[config.mk]
export PLATFORM = asap7
export DESIGN_NAME = csr_unit
export DESIGN_NICKNAME = d
export VERILOG_FILES = /design/src/rtl/csr_unit.sv
export SDC_FILE = /design/constraint.sdc
export NUM_CORES = 1
export LEC_CHECK = 0
export ABC_AREA = 0
export BUFFER_PORTS_ARGS = -buffer_cell BUFx4_ASAP7_75t_R
export CAP_MARGIN = 20
export CORE_MARGIN = 2.5
export CORE_UTILIZATION = 55
export CORNER = TC
export CTS_CLUSTER_DIAMETER = 8
export DETAILED_ROUTE_END_ITERATION = 8
export GPL_TIMING_DRIVEN = 0
export PLACE_DENSITY_LB_ADDON = 0.08
export SLEW_MARGIN = 10
export SYNTH_ARGS = -nofsm -noshare
export SYNTH_HDL_FRONTEND = slang
export SYNTH_SLANG_ARGS = --single-unit
[constraint.sdc]
# times in ps, capacitances in fF
create_clock -name clk -period 2090 [get_ports clk]
set_input_delay 104.5 -clock clk [delete_from_list [all_inputs] [get_ports clk]]
set_output_delay 104.5 -clock clk [all_outputs]
set_load 1 [all_outputs]
[src/rtl/csr_unit.sv]
// Machine-mode CSR unit: decodes CSR addresses and performs atomic CSRRW/CSRRS/CSRRC.
// Also keeps the 64-bit mcycle/minstret counters and the trap state (mepc, mcause, mstatus).
module csr_unit #(
    parameter int unsigned          XLEN      = 32,
    parameter logic [XLEN-1:0]      RESET_VEC = '0,
    parameter logic [XLEN-1:0]      HART_ID   = '0
) (
    input  logic            clk,
    input  logic            rst,
    input  logic [1:0]      csr_op,
    input  logic [11:0]     csr_addr,
    input  logic [XLEN-1:0] csr_wdata,
    input  logic            csr_src_zero,
    output logic [XLEN-1:0] csr_rdata,
    output logic            csr_illegal,
    input  logic            instret,
    input  logic            trap_en,
    input  logic [XLEN-1:0] trap_cause,
    input  logic [XLEN-1:0] trap_pc,
    input  logic            mret,
    output logic [XLEN-1:0] mtvec_o,
    output logic [XLEN-1:0] mepc_o,
    output logic            mie_o
);

    localparam logic [1:0]      OP_NONE   = 2'b00;
    localparam logic [1:0]      OP_RW     = 2'b01;
    localparam logic [1:0]      OP_RS     = 2'b10;
    localparam logic [XLEN-1:0] ALIGN_MSK = ~{{(XLEN-2){1'b0}}, 2'b11};

    logic            mie_q, mpie_q;
    logic [XLEN-1:0] mtvec_q, mscratch_q, mepc_q, mcause_q;
    logic [63:0]     mcycle_q, minstret_q;

    logic [XLEN-1:0] old_val, new_val;
    logic            mapped, we, wr;

    // Access protocol: an access is presented whenever csr_op != 0. There is no
    // backpressure; the old value and csr_illegal are combinational and the write
    // commits on the next rising edge.
    always_comb begin
        old_val = '0;
        mapped  = 1'b1;
        case (csr_addr)
            12'h300: begin
                old_val[3] = mie_q;
                old_val[7] = mpie_q;
            end
            12'h305:          old_val = mtvec_q;
            12'h340:          old_val = mscratch_q;
            12'h341:          old_val = mepc_q;
            12'h342:          old_val = mcause_q;
            12'hB00, 12'hC00: old_val = mcycle_q[31:0];
            12'hB80, 12'hC80: old_val = mcycle_q[63:32];
            12'hB02, 12'hC02: old_val = minstret_q[31:0];
            12'hB82, 12'hC82: old_val = minstret_q[63:32];
            12'hF14:          old_val = HART_ID;
            default:          mapped  = 1'b0;
        endcase
    end

    always_comb begin
        case (csr_op)
            OP_RW:   new_val = csr_wdata;
            OP_RS:   new_val = old_val | csr_wdata;
            default: new_val = old_val & ~csr_wdata;
        endcase
    end

    assign we          = (csr_op == OP_RW) || ((csr_op != OP_NONE) && !csr_src_zero);
    assign csr_illegal = (csr_op != OP_NONE) && (!mapped || (we && (csr_addr[11:10] == 2'b11)));
    assign wr          = we && !csr_illegal;
    assign csr_rdata   = ((csr_op != OP_NONE) && !csr_illegal) ? old_val : '0;

    logic wr_mstatus, wr_mtvec, wr_mscratch, wr_mepc, wr_mcause;
    logic wr_cyc_lo, wr_cyc_hi, wr_ins_lo, wr_ins_hi;

    assign wr_mstatus  = wr && (csr_addr == 12'h300);
    assign wr_mtvec    = wr && (csr_addr == 12'h305);
    assign wr_mscratch = wr && (csr_addr == 12'h340);
    assign wr_mepc     = wr && (csr_addr == 12'h341);
    assign wr_mcause   = wr && (csr_addr == 12'h342);
    assign wr_cyc_lo   = wr && (csr_addr == 12'hB00);
    assign wr_cyc_hi   = wr && (csr_addr == 12'hB80);
    assign wr_ins_lo   = wr && (csr_addr == 12'hB02);
    assign wr_ins_hi   = wr && (csr_addr == 12'hB82);

    // Priority for MIE/MPIE: trap entry, then mret, then a CSR write.
    always_ff @(posedge clk or posedge rst) begin
        if (rst) begin
            mie_q  <= 1'b0;
            mpie_q <= 1'b0;
        end else if (trap_en) begin
            mpie_q <= mie_q;
            mie_q  <= 1'b0;
        end else if (mret) begin
            mie_q  <= mpie_q;
            mpie_q <= 1'b1;
        end else if (wr_mstatus) begin
            mie_q  <= new_val[3];
            mpie_q <= new_val[7];
        end
    end

    always_ff @(posedge clk or posedge rst) begin
        if (rst) begin
            mtvec_q    <= RESET_VEC & ALIGN_MSK;
            mscratch_q <= '0;
            mepc_q     <= '0;
            mcause_q   <= '0;
        end else begin
            if (wr_mtvec)    mtvec_q    <= new_val & ALIGN_MSK;
            if (wr_mscratch) mscratch_q <= new_val;
            if (trap_en) begin
                mepc_q   <= trap_pc & ALIGN_MSK;
                mcause_q <= trap_cause;
            end else begin
                if (wr_mepc)   mepc_q   <= new_val & ALIGN_MSK;
                if (wr_mcause) mcause_q <= new_val;
            end
        end
    end

    // A write to either counter half replaces it and suppresses that cycle's increment.
    always_ff @(posedge clk or posedge rst) begin
        if (rst) begin
            mcycle_q   <= '0;
            minstret_q <= '0;
        end else begin
            if (wr_cyc_lo)      mcycle_q[31:0]  <= new_val;
            else if (wr_cyc_hi) mcycle_q[63:32] <= new_val;
            else                mcycle_q        <= mcycle_q + 64'd1;

            if (wr_ins_lo)      minstret_q[31:0]  <= new_val;
            else if (wr_ins_hi) minstret_q[63:32] <= new_val;
            else if (instret)   minstret_q        <= minstret_q + 64'd1;
        end
    end

    assign mtvec_o = mtvec_q;
    assign mepc_o  = mepc_q;
    assign mie_o   = mie_q;

endmodule

[asap7_excerpts/config.mk]
# Excerpt of asap7/config.mk
# The design's config.mk overrides what is set with ?=.
export DONT_USE_CELLS          = *x1p*_ASAP7* *xp*_ASAP7*
export DONT_USE_CELLS          += SDF* ICG*
export PLACE_DENSITY ?= 0.60
export MIN_ROUTING_LAYER       ?= M2
export MIN_CLK_ROUTING_LAYER   ?= M4
export MAX_ROUTING_LAYER       ?= M7
[asap7_excerpts/tech.lef]
# Excerpt of asap7/lef/asap7_tech_1x_201209.lef
LAYER M1
  TYPE ROUTING ;
  DIRECTION VERTICAL ;
  PITCH 0.036 ;
  WIDTH 0.018 ;
END M1
LAYER M2
  TYPE ROUTING ;
  DIRECTION HORIZONTAL ;
  WIDTH 0.018 ;
  PITCH 0.045 0.036 ;
END M2
LAYER M3
  TYPE ROUTING ;
  DIRECTION VERTICAL ;
  PITCH 0.036 ;
  WIDTH 0.018 ;
END M3
LAYER M4
  TYPE ROUTING ;
  DIRECTION HORIZONTAL ;
  PITCH 0.048 ;
  WIDTH 0.024 ;
END M4
LAYER M5
  TYPE ROUTING ;
  DIRECTION VERTICAL ;
  PITCH 0.048 ;
  WIDTH 0.024 ;
END M5
LAYER M6
  TYPE ROUTING ;
  DIRECTION HORIZONTAL ;
  PITCH 0.064 ;
  WIDTH 0.032 ;
END M6
LAYER M7
  TYPE ROUTING ;
  DIRECTION VERTICAL ;
  PITCH 0.064 ;
  WIDTH 0.032 ;
  TYPE ROUTING ;
  DIRECTION VERTICAL ;
END M7
# Excerpt of asap7/lef/asap7sc7p5t_28_R_1x_220121a.lef
SITE asap7sc7p5t
  CLASS CORE ;
  SIZE 0.054 BY 0.270 ;
END asap7sc7p5t
[asap7_excerpts/setRC.tcl]
# Excerpt of asap7/setRC.tcl
# kohm/um and fF/um, for estimates until the routed wires are extracted.
set_layer_rc -layer M2 -resistance 4.62311E-02 -capacitance 1.84542E-01
set_layer_rc -layer M3 -resistance 3.63251E-02 -capacitance 1.53955E-01
set_layer_rc -layer M4 -resistance 2.03083E-02 -capacitance 1.89434E-01
set_layer_rc -layer M5 -resistance 1.93005E-02 -capacitance 1.71593E-01
set_layer_rc -layer M6 -resistance 1.18619E-02 -capacitance 1.76146E-01
set_layer_rc -layer M7 -resistance 1.25311E-02 -capacitance 1.47030E-01
set_wire_rc -signal -resistance 3.23151E-02 -capacitance 1.73323E-01
set_wire_rc -clock -resistance 5.13971E-02 -capacitance 1.44549E-01
[asap7_excerpts/cells.lib]
/* An excerpt, not the whole library; the values are those that the flow read. Cells: for some kinds
   of gate, the type with the most total area after synthesis (run 1). Some cells of the worst setup
   path after layout (run 1) are included. Delay tables are given for some arcs of that path, cut to
   the rows and columns near its slews and loads. Of an arc's conditions, only those that set its
   delay on the path are kept. Units and nominal conditions, the same in each file, are given once.
   Other cells, attributes and tables are omitted. */
/* asap7/lib/NLDM/asap7sc7p5t_AO_RVT_TT_nldm_211120.lib.gz */
library (asap7sc7p5t_AO_RVT_TT_nldm_211120) {
  delay_model : table_lookup;
  capacitive_load_unit (1,ff);
  leakage_power_unit : "1pW";
  time_unit : "1ps";
  voltage_unit : "1V";
  nom_temperature : 25;
  nom_voltage : 0.7;
  operating_conditions (PVT_0P7V_25C) {
    process : 1;
    temperature : 25;
    voltage : 0.7;
  }
  lu_table_template (delay_template_7x7_x1) {
    variable_1 : input_net_transition;
    variable_2 : total_output_net_capacitance;
  }
  cell (AO21x1_ASAP7_75t_R) {
    area : 0.08748;
    leakage_power () {
      value : 121.333;
    }
    pin (Y) {
      direction : output;
      function : "(A1 * A2) + (B)";
      timing () {
        related_pin : "B";
        timing_sense : positive_unate;
        timing_type : combinational;
        when : "(!A1 * A2)";
        cell_fall (delay_template_7x7_x1) {
          index_1 ("20, 40");
          index_2 ("2.88, 5.76");
          values ( \
            "32.9208, 42.6057", \
            "37.433, 47.1668" \
          );
        }
      }
    }
    pin (A1) {
      direction : input;
      capacitance : 0.556025;
    }
    pin (A2) {
      direction : input;
      capacitance : 0.57002;
    }
    pin (B) {
      direction : input;
      capacitance : 0.570737;
    }
  }
}
/* asap7/lib/NLDM/asap7sc7p5t_INVBUF_RVT_TT_nldm_220122.lib.gz */
library (asap7sc7p5t_INVBUF_RVT_TT_nldm_211120) {
  lu_table_template (delay_template_7x7_x1) {
    variable_1 : input_net_transition;
    variable_2 : total_output_net_capacitance;
  }
  cell (BUFx2_ASAP7_75t_R) {
    area : 0.0729;
    leakage_power () {
      value : 136.426;
    }
    pin (Y) {
      direction : output;
      function : "A";
    }
    pin (A) {
      direction : input;
      capacitance : 0.534279;
    }
  }
  cell (BUFx3_ASAP7_75t_R) {
    area : 0.08748;
    pin (Y) {
      direction : output;
      function : "A";
      timing () {
        related_pin : "A";
        timing_sense : positive_unate;
        timing_type : combinational;
        cell_rise (delay_template_7x7_x1) {
          index_1 ("10, 20, 40, 80");
          index_2 ("11.52, 23.04");
          values ( \
            "31.6066, 46.9681", \
            "34.7612, 50.1283", \
            "40.228, 55.5787", \
            "47.4627, 62.842" \
          );
        }
      }
    }
    pin (A) {
      direction : input;
      capacitance : 0.62959;
    }
  }
}
/* asap7/lib/NLDM/asap7sc7p5t_SEQ_RVT_TT_nldm_220123.lib */
library (asap7sc7p5t_SEQ_RVT_TT_nldm_220123) {
  cell (DFFASRHQNx1_ASAP7_75t_R) {
    area : 0.37908;
    leakage_power () {
      value : 288.555;
    }
    pin (QN) {
      direction : output;
      function : "IQN";
    }
    pin (CLK) {
      direction : input;
      capacitance : 0.462899;
    }
    pin (D) {
      direction : input;
      capacitance : 0.561679;
    }
    pin (RESETN) {
      direction : input;
      capacitance : 0.73979;
    }
    pin (SETN) {
      direction : input;
      capacitance : 1.07945;
    }
    ff (IQN,IQNN) {
      clear : "!SETN";
      clocked_on : "CLK";
      next_state : "!D";
      preset : "!RESETN";
    }
  }
}
/* asap7/lib/NLDM/asap7sc7p5t_SIMPLE_RVT_TT_nldm_211120.lib.gz */
library (asap7sc7p5t_SIMPLE_RVT_TT_nldm_211120) {
  lu_table_template (delay_template_7x7_x1) {
    variable_1 : input_net_transition;
    variable_2 : total_output_net_capacitance;
  }
  cell (NAND2x1_ASAP7_75t_R) {
    area : 0.08748;
    pin (Y) {
      direction : output;
      function : "(!A) + (!B)";
      timing () {
        related_pin : "B";
        timing_sense : negative_unate;
        timing_type : combinational;
        cell_fall (delay_template_7x7_x1) {
          index_1 ("40, 80");
          index_2 ("5.76, 11.52");
          values ( \
            "32.7547, 49.335", \
            "43.0511, 62.8081" \
          );
        }
      }
    }
    pin (A) {
      direction : input;
      capacitance : 0.990183;
    }
    pin (B) {
      direction : input;
      capacitance : 0.990331;
    }
  }
  cell (NOR2x1_ASAP7_75t_R) {
    area : 0.08748;
    leakage_power () {
      value : 82.0628;
    }
    pin (Y) {
      direction : output;
      function : "(!A * !B)";
    }
    pin (A) {
      direction : input;
      capacitance : 1.00136;
    }
    pin (B) {
      direction : input;
      capacitance : 1.01718;
    }
  }
  cell (OR3x1_ASAP7_75t_R) {
    area : 0.08748;
    leakage_power () {
      value : 98.7865;
    }
    pin (Y) {
      direction : output;
      function : "(A) + (B) + (C)";
    }
    pin (A) {
      direction : input;
      capacitance : 0.591509;
    }
    pin (B) {
      direction : input;
      capacitance : 0.553062;
    }
    pin (C) {
      direction : input;
      capacitance : 0.553348;
    }
  }
  cell (OR4x1_ASAP7_75t_R) {
    area : 0.10206;
    pin (Y) {
      direction : output;
      function : "(A) + (B) + (C) + (D)";
      timing () {
        related_pin : "C";
        timing_sense : positive_unate;
        timing_type : combinational;
        cell_fall (delay_template_7x7_x1) {
          index_1 ("10, 20, 40, 80");
          index_2 ("0.72, 1.44, 2.88, 5.76");
          values ( \
            "37.0221, 41.0928, 47.6996, 58.7343", \
            "39.0437, 43.1296, 49.7185, 60.7637", \
            "42.902, 46.9748, 53.553, 64.5761", \
            "48.9047, 53.1594, 59.9944, 71.2785" \
          );
        }
      }
    }
    pin (A) {
      direction : input;
      capacitance : 0.596175;
    }
    pin (B) {
      direction : input;
      capacitance : 0.551855;
    }
    pin (C) {
      direction : input;
      capacitance : 0.547777;
    }
    pin (D) {
      direction : input;
      capacitance : 0.567232;
    }
  }
}
### Word level (Yosys, flattened, before mapping)

Cells that the tools add are included.

| storage, ports and cells | value |
|---|---|
| output and inout port bits | 98 |
| input bits | 116 |
| word-level logic and storage cells | 92 |
| flip-flop bits (word level) | 256 |

| cells by class | value |
|---|---|
| multiplexer cells | 25 |
| equality and inequality tests | 19 |
| reductions and logical operators | 32 |
| add/subtract/negate cells | 2 |
| bitwise gates (word level) | 4 |

Operators by type and width:

| operator | number |
|---|---|
| $mux W32 | 11 |
| $pmux W24 S8 | 1 |
| $add A64 B1 Y64 const B | 2 |
| $eq A12 B12 Y1 const B | 9 |
| $mux W64 | 1 |
| $pmux W32 S2 | 1 |
| $eq A12 B10 Y1 const B | 5 |
| $pmux W3 S8 | 2 |
| $and A32 B32 Y32 | 1 |
| $not A32 Y32 | 1 |
| $or A32 B32 Y32 | 1 |
| $pmux W1 S9 | 2 |
| $logic_and A1 B1 Y1 | 14 |
| $reduce_or A14 Y1 | 1 |
| $reduce_bool A2 Y1 | 5 |
| $reduce_or A2 Y1 | 4 |
| $mux W1 | 7 |
| $eq A2 B2 Y1 const B | 2 |
| $ne A2 B2 Y1 const B | 2 |
| $reduce_and A2 Y1 | 2 |
| $logic_not A1 Y1 | 3 |
| $reduce_bool A3 Y1 | 1 |
| $eq A2 B1 Y1 const B | 1 |
| $logic_or A1 B1 Y1 | 2 |
| $not A1 Y1 | 1 |

### Logic depth before layout (Yosys ltp)

Gate-level depths: netlist (run 1).

| logic depth | value |
|---|---|
| depth in word-level cells | 12 |
| gate-level depth with buffers | 12 |
| depth with buffers taken out | 8 |

### Worst setup path before layout (run 1)

No wires, ideal clock.

| timing | value |
|---|---|
| path kind | in2out |
| from | input csr_addr[1] |
| to | output csr_rdata[0] |
| slack | 1,528.9 ps |
| stages on the path | 11 |
| required time | 1,985.5 ps |
| arrival | 456.6 ps |
| buffers on the path | 4 |
| cells stage by stage | BUFx3 > OR4x1 > OR4x1 > BUFx3 > AO21x1 > AOI22x1 > OA31x2 > BUFx3 > NAND2x1 > BUFx2 > AOI21x1 |

| on the way | value |
|---|---|
| longest elaborated chain between the ends | 9 |
| elaborated cells on any way between the ends | 27 |
| those cells by class | eq/ne (14); mux (3); reduce/logical (10) |

Ends and longest elaborated chain:

| element | RTL line | RTL |
|---|---|---|
| from (decl) | 11 | `input logic [11:0] csr_addr,` |
| $eq A12 B10 Y1 / $eq A12 B12 Y1 (equally long branches) | 44 | `case (csr_addr)` |
| $reduce_or A14 Y1 (no line) | - |  |
| $mux W1 | 44 |  |
| $logic_not A1 Y1 | 71 | `assign csr_illegal = (csr_op != OP_NONE) && (!mapped \|\| (we && (csr_addr[11:10] == 2'b11)));` |
| $logic_or A1 B1 Y1 | 71 |  |
| $logic_and A1 B1 Y1 | 71 |  |
| $logic_not A1 Y1 | 73 | `assign csr_rdata = ((csr_op != OP_NONE) && !csr_illegal) ? old_val : '0;` |
| $logic_and A1 B1 Y1 | 73 |  |
| $mux W32 (*) | 73 |  |
| to (decl) | 14 | `output logic [XLEN-1:0] csr_rdata,` |

Mark *: on every way between the ends. The rest lies on a longest branch, timed or not.

### Worst setup path after layout (run 1)

| timing | value |
|---|---|
| from | input csr_addr[0] |
| to | output csr_rdata[0] |

Same word-level chain as after synthesis.

### Cells and area after synthesis (run 1), for the excerpt's cell types

Instances and area:

| cell | number | total area (µm²) |
|---|---|---|
| DFFASRHQNx1 | 254 | 96.286 |
| AO21x1 | 285 | 24.932 |
| NOR2x1 | 164 | 14.347 |
| OR3x1 | 141 | 12.335 |
| BUFx2 | 168 | 12.247 |
| OR4x1 | 59 | 6.022 |
| NAND2x1 | 67 | 5.861 |
| BUFx3 | 19 | 1.662 |
| other types (35) | 1,056 | 109.117 |
| total | 2,213 | 282.808 |

### Worst setup path after layout (run 1), arc by arc

Extracted parasitics: loads include the wires, and delays are computed at the effective capacitance, not at the whole load.

| launch | value |
|---|---|
| path kind | in2out |
| input arrival | 104.5 ps |

Arcs:

| cell | arc | transitions | wire delay to the input (ps) | input transition (ps) | load capacitance (fF) | arc delay (ps) |
|---|---|---|---|---|---|---|
| BUFx4 | A to Y | fall to fall | 0.1 | 0.4 | 3.81 | 25.7 |
| OR4x1 | C to Y | fall to fall | 0.2 | 15.0 | 4.70 | 55.1 |
| OR4x1 | C to Y | fall to fall | 1.0 | 43.6 | 0.96 | 44.7 |
| BUFx3 | A to Y | fall to fall | 0.1 | 15.8 | 6.87 | 27.3 |
| AO21x1 | B to Y | fall to fall | 0.7 | 21.0 | 3.71 | 35.8 |
| AOI22x1 | A1 to Y | fall to rise | 0.3 | 31.0 | 1.12 | 21.4 |
| OA31x2 | A1 to Y | rise to rise | 0.1 | 24.5 | 6.86 | 46.4 |
| BUFx3 | A to Y | rise to rise | 0.8 | 37.7 | 13.06 | 40.5 |
| NAND2x1 | B to Y | rise to fall | 2.7 | 45.6 | 7.13 | 37.8 |
| BUFx2 | A to Y | fall to fall | 0.5 | 54.5 | 17.71 | 58.9 |
| AOI21x1 | B to Y | fall to rise | 6.1 | 72.8 | 2.16 | 33.3 |
| BUFx4 | A to Y | rise to rise | 0.5 | 39.9 | 1.25 | 33.4 |

| at the end point | value |
|---|---|
| arrival | 578.4 ps |
| required time | 1,985.5 ps |
| slack | 1,407.1 ps |

==> results of run 1 <==
## sequential cells by signal, indices dropped and copies added (netlist names)
signal	count
mcycle_q	64
mcause_q	32
mie_o	1
mtvec_o	30
mepc_o	30
mpie_q	1
mscratch_q	32
minstret_q	64
## cell families (layout without fill, tap and decap cells)
group           after synthesis  in the layout  synth area share
flops                       254            254             0.340
other cells                   2            258          0.000309
simple gates                748            748             0.246
buf+inv                     398            658            0.0827
compound gates              778            778             0.311
xor+xnor                     33             33            0.0187
## cell usage after synthesis
| master | instances |
|---|---|
| AND3x1 | 72 |
| AO21x2 | 1 |
| OA222x2 | 12 |
| NAND2x2 | 1 |
| AO32x1 | 32 |
| OR3x1 | 141 |
| OA21x2 | 120 |
| OR2x2 | 76 |
| OAI21x1 | 35 |
| AND5x1 | 24 |
| OA33x2 | 27 |
| AO33x2 | 3 |
| XNOR2x2 | 2 |
| OR4x1 | 59 |
| OR3x2 | 1 |
| NAND2x1 | 67 |
| TIELOx1 | 1 |
| INVx1 | 208 |
| BUFx2 | 168 |
| DFFASRHQNx1 | 254 |
| AOI22x1 | 37 |
| OA31x2 | 15 |
| OA22x2 | 16 |
| OR5x1 | 34 |
| AO21x1 | 285 |
| AND4x1 | 50 |
| BUFx6f | 1 |
| OAI22x1 | 13 |
| OA211x2 | 53 |
| AND2x2 | 47 |
| AO31x2 | 2 |
| AO211x2 | 8 |
| NOR3x1 | 12 |
| AO222x2 | 1 |
| NOR2x1 | 164 |
| XOR2x2 | 31 |
| AOI21x1 | 64 |
| AO221x1 | 2 |
| TIEHIx1 | 1 |
| BUFx3 | 19 |
| AO22x1 | 44 |
| AOI211x1 | 8 |
| BUFx4f | 2 |
## final cells by class
| cell class | instances | area, µm² |
|---|---|---|
| repair buffers | 206 | 22.7 |
| multi-input cells | 1559 | 163 |
| well taps | 166 | 4.84 |
| tie cells | 258 | 11.3 |
| flip-flops and latches | 254 | 96.3 |
| fillers | 2894 | 171 |
| inverters | 208 | 9.14 |
| plain buffers | 190 | 14.3 |
| clock buffers | 33 | 9.42 |
| clock inverters | 21 | 4.69 |
## layout by cell type (no fill, tap or decap), drive strengths merged, types with 59 or more instances in the layout
master | synthesis | routed
BUF | 190 | 429
AO21 | 286 | 286
DFFASRHQN | 254 | 254
TIEHI | 1 | 254
INV | 208 | 218
NOR2 | 164 | 164
OR3 | 142 | 142
OA21 | 120 | 120
OR2 | 76 | 76
AND3 | 72 | 72
NAND2 | 68 | 68
AOI21 | 64 | 64
OR4 | 59 | 59
## critical path: cells and delay by family
family	cells	cell delay, ps
buffers and inverters	5	186
AO/OA/AOI/OAI	4	137
AND/OR/NAND/NOR	3	138
## per-stage QoR
| step | power [mW] | cells |
|---|---|---|
| 6_report | 0.384 | 2895 |
| 5_1_grt | 0.389 | 2895 |
| 4_1_cts | 0.379 | 2895 |
| 3_5_place_dp | 0.201 | 2841 |
| 3_3_place_gp | 0.201 | 2836 |
| 2_1_floorplan | 0.176 | 2469 |
## routing by layer
| layer | track usage | wire, µm | up-vias |
|---|---|---|---|
| M6 | 0.00468 | 95 | 22 |
| M3 | 0.324 | 5030 | 3799 |
| M5 | 0.0805 | 984 | 82 |
| M1 | - | - | 8777 |
| M7 | 0.0105 | 78 | - |
| M4 | 0.118 | 2620 | 687 |
| M2 | 0.344 | 3020 | 14400 |
## worst paths after layout
check / startpoint / endpoint / cells past startpoint
hold reg to reg: mcycle_q[55] / mcycle_q[55] / 1
min in group clk: trap_pc[11] / mepc_o[11] / 3
hold / removal: rst / minstret_q[44] / 2
setup reg to reg: mcycle_q[2] / mcycle_q[52] / 9
setup / recovery: csr_addr[0] / csr_rdata[0] / 12
max in group asynchronous: rst / mtvec_o[30] / 5
## power groups by stage
stage	clock, mW	combinational [mW]	sequential [mW]
global placement	0	0.0653	0.136
detailed placement	0	0.0673	0.133
floorplan	0	0.0447	0.132
global route	0.186	0.0706	0.132
CTS	0.181	0.0675	0.131
finish	0.183	0.0691	0.132
==> impl_metrics.xml, run 1 <==
<?xml version="1.0" encoding="UTF-8"?>
<metrics>
  <group name="worst_hold_path">
    <metric name="hold_path.class" unit="">in -&gt; async</metric>
  </group>
  <group name="run">
    <metric name="timing.max_cap.violations" unit="">0</metric>
  </group>
  <group name="place">
    <metric name="hpwl" unit="µm">9130</metric>
    <metric name="place_worst_setup_slack" unit="ps">1429</metric>
    <metric name="placed_cell_area" unit="µm²">322</metric>
    <metric name="gp_congestion" unit="">0.757</metric>
    <metric name="io_buffers" unit="">201</metric>
  </group>
  <group name="drt">
    <metric name="detail_route.wl_per_cell" unit="µm">4.09</metric>
    <metric name="first_pass_iters" unit="">6</metric>
    <metric name="vias" unit="">27800</metric>
    <metric name="route.antenna.remaining_nets" unit="">0</metric>
    <metric name="drt_iter0_markers" unit="">1016</metric>
    <metric name="detail_route.vias_per_cell" unit="">9.61</metric>
    <metric name="remaining_drc_errors" unit="">0</metric>
    <metric name="totalWireLength" unit="µm">11800</metric>
  </group>
  <group name="pwr">
    <metric name="power.share.combinational" unit="">0.180</metric>
    <metric name="net_switching_share_of_the_total_power" unit="">0.338</metric>
    <metric name="power_density" unit="nW/µm²">1140</metric>
    <metric name="share_clk_of_total_power" unit="">0.476</metric>
    <metric name="net-switching-power" unit="mW">0.130</metric>
    <metric name="cellLeakagePower" unit="nW">299</metric>
    <metric name="max-vdd-ir-drop" unit="µV">666</metric>
    <metric name="p_seq_frac" unit="">0.343</metric>
    <metric name="cell_internal_pwr" unit="mW">0.253</metric>
  </group>
  <group name="timing">
    <metric name="drv_slew" unit="">0</metric>
    <metric name="setup_viol_count_final" unit="">0</metric>
    <metric name="slew-limit-headroom" unit="">0.523</metric>
    <metric name="timing_hold_violations_final" unit="">0</metric>
    <metric name="final_min_period_over_clock_period" unit="">0.327</metric>
    <metric name="fin_worst_skew" unit="ps">13.3</metric>
    <metric name="worst_pin_slew" unit="ps">153</metric>
    <metric name="post-route-worst-setup-slack" unit="ps">1407</metric>
    <metric name="timing.final.crit_period" unit="ps">683</metric>
    <metric name="setup_tns" unit="ps">0</metric>
    <metric name="rsz0062_at_grt" unit="">no</metric>
    <metric name="hold-worst-slack" unit="ps">16.4</metric>
    <metric name="clock.fmax" unit="MHz">1460</metric>
  </group>
  <group name="setup_path">
    <metric name="critical_path_arrival" unit="ps">578</metric>
    <metric name="start_kind" unit="">input pin</metric>
    <metric name="critical_path_required" unit="ps">1986</metric>
    <metric name="crit_path_max_fo" unit="">10</metric>
    <metric name="cp-end-kind" unit="">output pin</metric>
    <metric name="worstPathCellList" unit="">BUFx4, OR4x1, OR4x1, BUFx3, AO21x1, AOI22x1, OA31x2, BUFx3, NAND2x1, BUFx2, AOI21x1, BUFx4</metric>
    <metric name="timing_worst_setup_path_type" unit="">in -&gt; out</metric>
    <metric name="reg2reg_setup_slack" unit="ps">1593</metric>
    <metric name="critPathSlowestCell" unit="">BUFx2</metric>
    <metric name="slowest_delay" unit="ps">59</metric>
  </group>
  <group name="clock_tree">
    <metric name="cts_tree" unit="">built</metric>
    <metric name="cts_setup_buffers" unit="">0</metric>
    <metric name="cts_sinks" unit="">254</metric>
    <metric name="post_cts_resized" unit="">0</metric>
    <metric name="clock_tree.buffer_depth" unit="">3</metric>
    <metric name="cts.reportedPaths.clkPinSlew" unit="ps">14</metric>
    <metric name="worst_skew_pair.late_latency" unit="ps">108</metric>
    <metric name="cts-buffers-inserted" unit="">29</metric>
    <metric name="post_cts_hold_buffer_count" unit="">0</metric>
    <metric name="cts_root_buf" unit="">BUFx8</metric>
    <metric name="cts_max_level" unit="">1</metric>
  </group>
  <group name="synth">
    <metric name="post_synth_main_area_contributors" unit="">DFFASRHQNx1 (34%), AO21x1 (8.8%), NOR2x1 (5.1%), OR3x1 (4.4%), BUFx2 (4.3%)</metric>
    <metric name="synth-seq-area-share" unit="">0.340</metric>
    <metric name="ys_ff_latch" unit="">254</metric>
    <metric name="mappedNetlistArea" unit="µm²">283</metric>
    <metric name="number_of_library_cell_types_mapped_by_synthesis" unit="">43</metric>
    <metric name="postSynthAreaPerCell" unit="µm²">0.128</metric>
    <metric name="syn_inst" unit="">2213</metric>
    <metric name="post-synth-top-area-cell" unit="">DFFASRHQNx1</metric>
    <metric name="synth-warning-count" unit="">1</metric>
    <metric name="synth_largest_type_area_fraction" unit="">0.340</metric>
  </group>
  <group name="finish">
    <metric name="utilization" unit="">0.662</metric>
    <metric name="area_growth_syn_to_layout" unit="%">18.7</metric>
    <metric name="nets_finish" unit="">2822</metric>
    <metric name="post-route-cell-area" unit="µm²">336</metric>
    <metric name="antenna_cells" unit="">0</metric>
    <metric name="layout-drive-gt1-share" unit="">0.318</metric>
  </group>
  <group name="global_route">
    <metric name="track_usage" unit="">0.176</metric>
    <metric name="largest_net_degree_at_the_start_of_global_routing" unit="">51</metric>
    <metric name="first_global_vias" unit="">23100</metric>
    <metric name="grt.overflow.total" unit="">0</metric>
    <metric name="global_route_wire_length_before_repair" unit="µm">16000</metric>
  </group>
  <group name="floorplan">
    <metric name="chipHeight" unit="µm">27.7</metric>
    <metric name="dieArea" unit="µm²">766</metric>
    <metric name="die_x" unit="µm">27.7</metric>
    <metric name="io_pins" unit="">214</metric>
    <metric name="initial_core_util" unit="">0.558</metric>
    <metric name="placeableCoreArea" unit="µm²">507</metric>
    <metric name="floorplan.rows" unit="">83</metric>
  </group>
  <group name="run_status">
    <metric name="result_of_the_run" unit="">finished, final reports clean</metric>
  </group>
</metrics>
Power figures use the tool's default switching activity.
==> run 2, diff against run 1 <==
Clock period 2090 ps to 580 ps, I/O delays scaled along.
==> run 2 against run 1 <==
Net effect:
- combinational power increased to 3.8 times the previous value
- largest power group unchanged
- register-to-register slack worse by 1500 ps
- clock power rose to 3.4 times the previous value
- highest routed layer unchanged
- global-route usage is 0.26 points higher
- critical endpoint is now csr_rdata[23]
==> impl_metrics.xml, run 2 (same netlist as run 1, synthesis figures left out) <==
<?xml version="1.0" encoding="UTF-8"?>
<metrics>
  <group name="run_status">
    <metric name="result_of_the_run" unit="">finished, final reports clean</metric>
  </group>
  <group name="timing">
    <metric name="setup_viol_count_final" unit="">0</metric>
    <metric name="setup_tns" unit="ps">0</metric>
    <metric name="fin_worst_skew" unit="ps">14.1</metric>
    <metric name="timing.final.crit_period" unit="ps">535</metric>
    <metric name="clock.fmax" unit="MHz">1870</metric>
    <metric name="worst_pin_slew" unit="ps">199</metric>
    <metric name="slew-limit-headroom" unit="">0.379</metric>
    <metric name="final_min_period_over_clock_period" unit="">0.922</metric>
    <metric name="hold-worst-slack" unit="ps">2.14</metric>
    <metric name="drv_slew" unit="">0</metric>
    <metric name="rsz0062_at_grt" unit="">no</metric>
    <metric name="timing_hold_violations_final" unit="">0</metric>
  </group>
  <group name="global_route">
    <metric name="track_usage" unit="">0.179</metric>
    <metric name="first_global_vias" unit="">23400</metric>
    <metric name="grt.overflow.total" unit="">0</metric>
    <metric name="largest_net_degree_at_the_start_of_global_routing" unit="">90</metric>
    <metric name="global_route_wire_length_before_repair" unit="µm">16200</metric>
  </group>
  <group name="pwr">
    <metric name="total_power" unit="mW">1.37</metric>
    <metric name="cellLeakagePower" unit="nW">305</metric>
    <metric name="max-vdd-ir-drop" unit="µV">2560</metric>
    <metric name="power_density" unit="nW/µm²">3980</metric>
  </group>
  <group name="worst_hold_path">
    <metric name="hold_path.class" unit="">in -&gt; reg</metric>
  </group>
  <group name="finish">
    <metric name="post-route-cell-area" unit="µm²">343</metric>
    <metric name="nets_finish" unit="">2946</metric>
    <metric name="mostFrequentLayoutCell" unit="">BUFx2</metric>
    <metric name="area_growth_syn_to_layout" unit="%">21.3</metric>
    <metric name="layout-drive-gt1-share" unit="">0.347</metric>
    <metric name="antenna_cells" unit="">0</metric>
    <metric name="most-common-layout-cells" unit="">BUFx2 (299), AO21x1 (285), DFFASRHQNx1 (254), TIEHIx1 (254), INVx1 (207)</metric>
    <metric name="num-fill-cells" unit="">2764</metric>
    <metric name="top_regs" unit="">mcycle_q x64, minstret_q x64</metric>
  </group>
  <group name="clock_tree">
    <metric name="cts_setup_buffers" unit="">0</metric>
    <metric name="cts.reportedPaths.clkPinSlew" unit="ps">19</metric>
    <metric name="clock_tree.buffer_depth" unit="">3</metric>
    <metric name="worst_skew_pair.late_latency" unit="ps">104</metric>
    <metric name="post_cts_resized" unit="">0</metric>
    <metric name="cts-buffers-inserted" unit="">27</metric>
    <metric name="cts_tree" unit="">built</metric>
    <metric name="post_cts_hold_buffer_count" unit="">129</metric>
    <metric name="cts_sinks" unit="">254</metric>
    <metric name="cts_root_buf" unit="">BUFx8</metric>
    <metric name="cts_max_level" unit="">1</metric>
  </group>
  <group name="drt">
    <metric name="first_pass_iters" unit="">4</metric>
    <metric name="m3WireLength" unit="µm">5240</metric>
    <metric name="route.antenna.remaining_nets" unit="">0</metric>
    <metric name="detail_route.vias_per_cell" unit="">9.32</metric>
    <metric name="detail_route.wl_per_cell" unit="µm">3.98</metric>
    <metric name="drt_iter0_markers" unit="">918</metric>
    <metric name="route.layer.m2.wl" unit="µm">3060</metric>
    <metric name="vias" unit="">28100</metric>
    <metric name="remaining_drc_errors" unit="">0</metric>
    <metric name="routed-wl-m4" unit="µm">2670</metric>
    <metric name="totalWireLength" unit="µm">12000</metric>
  </group>
  <group name="setup_path">
    <metric name="cp-end-kind" unit="">output pin</metric>
    <metric name="crit_path_max_fo" unit="">10</metric>
    <metric name="timing_worst_setup_path_type" unit="">in -&gt; out</metric>
    <metric name="worstPathCellList" unit="">BUFx4, OR4x1, OR4x1, BUFx3, AO21x1, AOI22x1, OA31x2, BUFx3, NAND2x1, BUFx2, AOI21x1, BUFx4</metric>
    <metric name="critPathSlowestCell" unit="">OR4x1</metric>
    <metric name="critical_path_arrival" unit="ps">506</metric>
    <metric name="start_kind" unit="">input pin</metric>
    <metric name="critPathTopFamily" unit="">buffers and inverters</metric>
    <metric name="slowest_delay" unit="ps">57</metric>
    <metric name="critical_path_required" unit="ps">551</metric>
    <metric name="cp_num_buf_inv" unit="">5</metric>
  </group>
  <group name="floorplan">
    <metric name="dieArea" unit="µm²">766</metric>
    <metric name="io_pins" unit="">214</metric>
    <metric name="initial_core_util" unit="">0.558</metric>
    <metric name="chipHeight" unit="µm">27.7</metric>
    <metric name="die_x" unit="µm">27.7</metric>
    <metric name="floorplan.rows" unit="">83</metric>
    <metric name="placeableCoreArea" unit="µm²">507</metric>
  </group>
  <group name="place">
    <metric name="gp_congestion" unit="">0.753</metric>
    <metric name="placed_cell_area" unit="µm²">320</metric>
    <metric name="hpwl" unit="µm">9070</metric>
    <metric name="io_buffers" unit="">201</metric>
  </group>
  <group name="run">
    <metric name="timing.max_cap.violations" unit="">0</metric>
  </group>
</metrics>
## run 2: cell count changes in the layout (fill, tap and decap cells not counted), sizes merged
| cell | change |
|---|---|
| BUF | +125 |
| INV | -3 |
| CKINVDC | -1 |
## run 2: final timing paths
check	startpoint	to	slack [ps]	depth (start not counted)
min in group asynchronous	rst	minstret_q[47]	8	5
max	csr_addr[0]	csr_rdata[23]	45	12
min	trap_cause[26]	mcause_q[26]	2	5
min reg2reg	mcycle_q[55]	mcycle_q[55]	64	1
max in group asynchronous	rst	mepc_o[14]	406	6
max reg2reg	minstret_q[3]	minstret_q[63]	86	9
## run 2: layer usage
layer,vias up,track usage,share of wire
M4,639,0.117,0.22
M2,14600,0.346,0.25
M3,3816,0.335,0.44
M7,-,0.00570,0.0034
M1,9022,-,-
M6,12,0.00468,0.0042
M5,52,0.0825,0.079
## run 2: stage by stage
stage                     std cells  worst slack, ps   util
after CTS                      3016             67.7  0.676
after floorplan                2469              147      -
final                          3016             45.3  0.676
after global routing           3016             50.0  0.676
after detailed placement       2838             68.5  0.632
after global placement         2836             41.7  0.630
## run 2: worst reg2reg max path: stages (launching register included)
cell and delay (ps):
DFFASRHQNx1 78, OR5x1 60, BUFx3 31, OR4x1 51
OR3x1 54, OR3x2 62, OR4x1 56, OA211x2 41
AOI21x1 13, OA211x2 28
## run 2: cell type report
type / count / area [µm²] / area share
multi-input cells: 1559 / 163 / 0.475
tie cells: 258 / 11.3 / 0.0329
flip-flops and latches: 254 / 96.3 / 0.281
clock buffers: 32 / 8.98 / 0.0262
well taps: 166 / 4.84 / 0.0141
clock inverters: 17 / 4.21 / 0.0123
plain buffers: 190 / 14.3 / 0.0417
repair buffers: 332 / 30.8 / 0.0898
inverters: 208 / 9.20 / 0.0268
## run 2: where the power goes
part           internal (mW)  switching [mW]  total (mW)
Clock                  0.351           0.279       0.630
Combinational          0.115           0.146       0.262
Sequential             0.437          0.0380       0.475
Total                  0.903           0.463        1.37
==> run 3, diff against run 2 <==
Settings changed: PLACE_DENSITY set to 0.79, PLACE_DENSITY_LB_ADDON 0.08 to unset.
==> run 3 against run 2 <==
Net effect:
- hold slack gained 3.0 ps
- sequential share of layout area grew 0.22 points
- sequential power is essentially flat
- critical endpoint unchanged
==> impl_metrics.xml, run 3 (same netlist as run 1, synthesis figures left out) <==
<?xml version="1.0" encoding="UTF-8"?>
<metrics>
  <group name="clock_tree">
    <metric name="cts.reportedPaths.clkPinSlew" unit="ps">16</metric>
    <metric name="cts_setup_buffers" unit="">0</metric>
    <metric name="cts_root_buf" unit="">BUFx8</metric>
    <metric name="cts_max_level" unit="">1</metric>
    <metric name="worst_skew_pair.late_latency" unit="ps">98</metric>
    <metric name="clock_tree.buffer_depth" unit="">3</metric>
    <metric name="cts_sinks" unit="">254</metric>
    <metric name="cts-buffers-inserted" unit="">21</metric>
    <metric name="cts_tree" unit="">built</metric>
  </group>
  <group name="drt">
    <metric name="first_pass_iters" unit="">5</metric>
    <metric name="drt_iter0_markers" unit="">1141</metric>
    <metric name="route.antenna.remaining_nets" unit="">0</metric>
    <metric name="detail_route.vias_per_cell" unit="">9.46</metric>
    <metric name="routed-wl-m4" unit="µm">2690</metric>
    <metric name="detail_route.wl_per_cell" unit="µm">3.93</metric>
    <metric name="route.layer.m2.wl" unit="µm">2830</metric>
    <metric name="vias" unit="">28400</metric>
    <metric name="totalWireLength" unit="µm">11800</metric>
    <metric name="m3WireLength" unit="µm">5040</metric>
    <metric name="remaining_drc_errors" unit="">0</metric>
  </group>
  <group name="timing">
    <metric name="post-route-worst-setup-slack" unit="ps">49.1</metric>
    <metric name="setup_viol_count_final" unit="">0</metric>
    <metric name="slew-limit-headroom" unit="">0.140</metric>
    <metric name="clock.fmax" unit="MHz">1880</metric>
    <metric name="fin_worst_skew" unit="ps">12.5</metric>
    <metric name="timing.final.crit_period" unit="ps">531</metric>
    <metric name="worst_pin_slew" unit="ps">275</metric>
    <metric name="hold-worst-slack" unit="ps">5.12</metric>
    <metric name="final_min_period_over_clock_period" unit="">0.915</metric>
    <metric name="drv_slew" unit="">0</metric>
    <metric name="timing_hold_violations_final" unit="">0</metric>
    <metric name="setup_tns" unit="ps">0</metric>
    <metric name="rsz0062_at_grt" unit="">no</metric>
  </group>
  <group name="finish">
    <metric name="antenna_cells" unit="">0</metric>
    <metric name="layout-drive-gt1-share" unit="">0.344</metric>
    <metric name="utilization" unit="">0.671</metric>
    <metric name="most-common-layout-cells" unit="">BUFx2 (295), AO21x1 (285), DFFASRHQNx1 (254), TIEHIx1 (254), INVx1 (207)</metric>
    <metric name="finalNonFillerCells" unit="">3003</metric>
    <metric name="mostFrequentLayoutCell" unit="">BUFx2</metric>
    <metric name="top_regs" unit="">mcycle_q x64, minstret_q x64</metric>
    <metric name="area_growth_syn_to_layout" unit="%">20.3</metric>
    <metric name="nets_finish" unit="">2938</metric>
    <metric name="post-route-cell-area" unit="µm²">340</metric>
  </group>
  <group name="floorplan">
    <metric name="initial_core_util" unit="">0.558</metric>
    <metric name="chipHeight" unit="µm">27.7</metric>
    <metric name="placeableCoreArea" unit="µm²">507</metric>
    <metric name="die_x" unit="µm">27.7</metric>
    <metric name="floorplan.rows" unit="">83</metric>
    <metric name="dieArea" unit="µm²">766</metric>
    <metric name="io_pins" unit="">214</metric>
  </group>
  <group name="pwr">
    <metric name="power_density" unit="nW/µm²">3720</metric>
    <metric name="max-vdd-ir-drop" unit="µV">2700</metric>
    <metric name="total_power" unit="mW">1.27</metric>
    <metric name="cellLeakagePower" unit="nW">302</metric>
  </group>
  <group name="global_route">
    <metric name="grt.overflow.total" unit="">0</metric>
    <metric name="global_route_wire_length_before_repair" unit="µm">16100</metric>
    <metric name="first_global_vias" unit="">24000</metric>
    <metric name="largest_net_degree_at_the_start_of_global_routing" unit="">89</metric>
    <metric name="track_usage" unit="">0.176</metric>
  </group>
  <group name="setup_path">
    <metric name="timing_worst_setup_path_type" unit="">in -&gt; out</metric>
    <metric name="critical_path_arrival" unit="ps">502</metric>
    <metric name="cp-end-kind" unit="">output pin</metric>
    <metric name="reg2reg_setup_slack" unit="ps">86</metric>
    <metric name="crit_path_max_fo" unit="">10</metric>
    <metric name="start_kind" unit="">input pin</metric>
    <metric name="critical_path_required" unit="ps">551</metric>
  </group>
  <group name="place">
    <metric name="gp_congestion" unit="">0.787</metric>
    <metric name="placed_cell_area" unit="µm²">321</metric>
    <metric name="place_worst_setup_slack" unit="ps">72.5</metric>
    <metric name="post-place-cells" unit="">2839</metric>
    <metric name="io_buffers" unit="">201</metric>
    <metric name="hpwl" unit="µm">8930</metric>
  </group>
  <group name="run">
    <metric name="timing.max_cap.violations" unit="">0</metric>
  </group>
  <group name="worst_hold_path">
    <metric name="hold_path.class" unit="">in -&gt; reg</metric>
  </group>
  <group name="run_status">
    <metric name="result_of_the_run" unit="">finished, final reports clean</metric>
  </group>
</metrics>
## run 3: what timing repair did
action,4_1_cts,5_1_grt
hold endpoints to repair,144,1
hold buffers,125,1
gates resized for setup,0,0
## run 3: power by group
| group | switching (mW) | internal [mW] |
|---|---|---|
| clock | 0.260 | 0.270 |
| sequential | 0.0373 | 0.436 |
| combinational | 0.145 | 0.116 |
| total | 0.443 | 0.822 |
## run 3: layout make-up
| type | instances | area (µm²) |
|---|---|---|
| fillers | 2632 | 167 |
| inverters | 208 | 9.20 |
| multi-input cells | 1559 | 163 |
| repair buffers | 330 | 31.0 |
| clock buffers | 24 | 6.75 |
| plain buffers | 190 | 14.3 |
| well taps | 166 | 4.84 |
| clock inverters | 14 | 3.60 |
| tie cells | 258 | 11.3 |
| flip-flops and latches | 254 | 96.3 |
## run 3: critical path, stage by stage
cell     delay (ps)
BUFx4            26
OR4x1            59
OR4x1            44
BUFx3            26
AO21x1           36
AOI22x1          21
OA31x2           46
BUFx3            42
NAND2x1          38
BUFx2            59
AOI21x1          31
BUFx4            33
## run 3: worst paths after layout
path                             start             end  depth (start not counted)
setup / recovery           csr_addr[0]   csr_rdata[23]                         12
hold / removal                    mret           mie_o                          4
setup reg to reg           mcycle_q[8]    mcycle_q[52]                          9
hold reg to reg             mepc_o[21]      mepc_o[21]                          1
max in group asynchronous          rst          mpie_q                          7
min in group asynchronous          rst  minstret_q[45]                          5
## run 3: per-layer routing
layer / part of all wire / global-route usage / vias up
M1: - / - / 9001
M7: 0.0081 / 0.0125 / -
M5: 0.090 / 0.0903 / 79
M4: 0.23 / 0.116 / 812
M6: 0.0076 / 0.00500 / 29
M3: 0.43 / 0.325 / 4022
M2: 0.24 / 0.333 / 14500
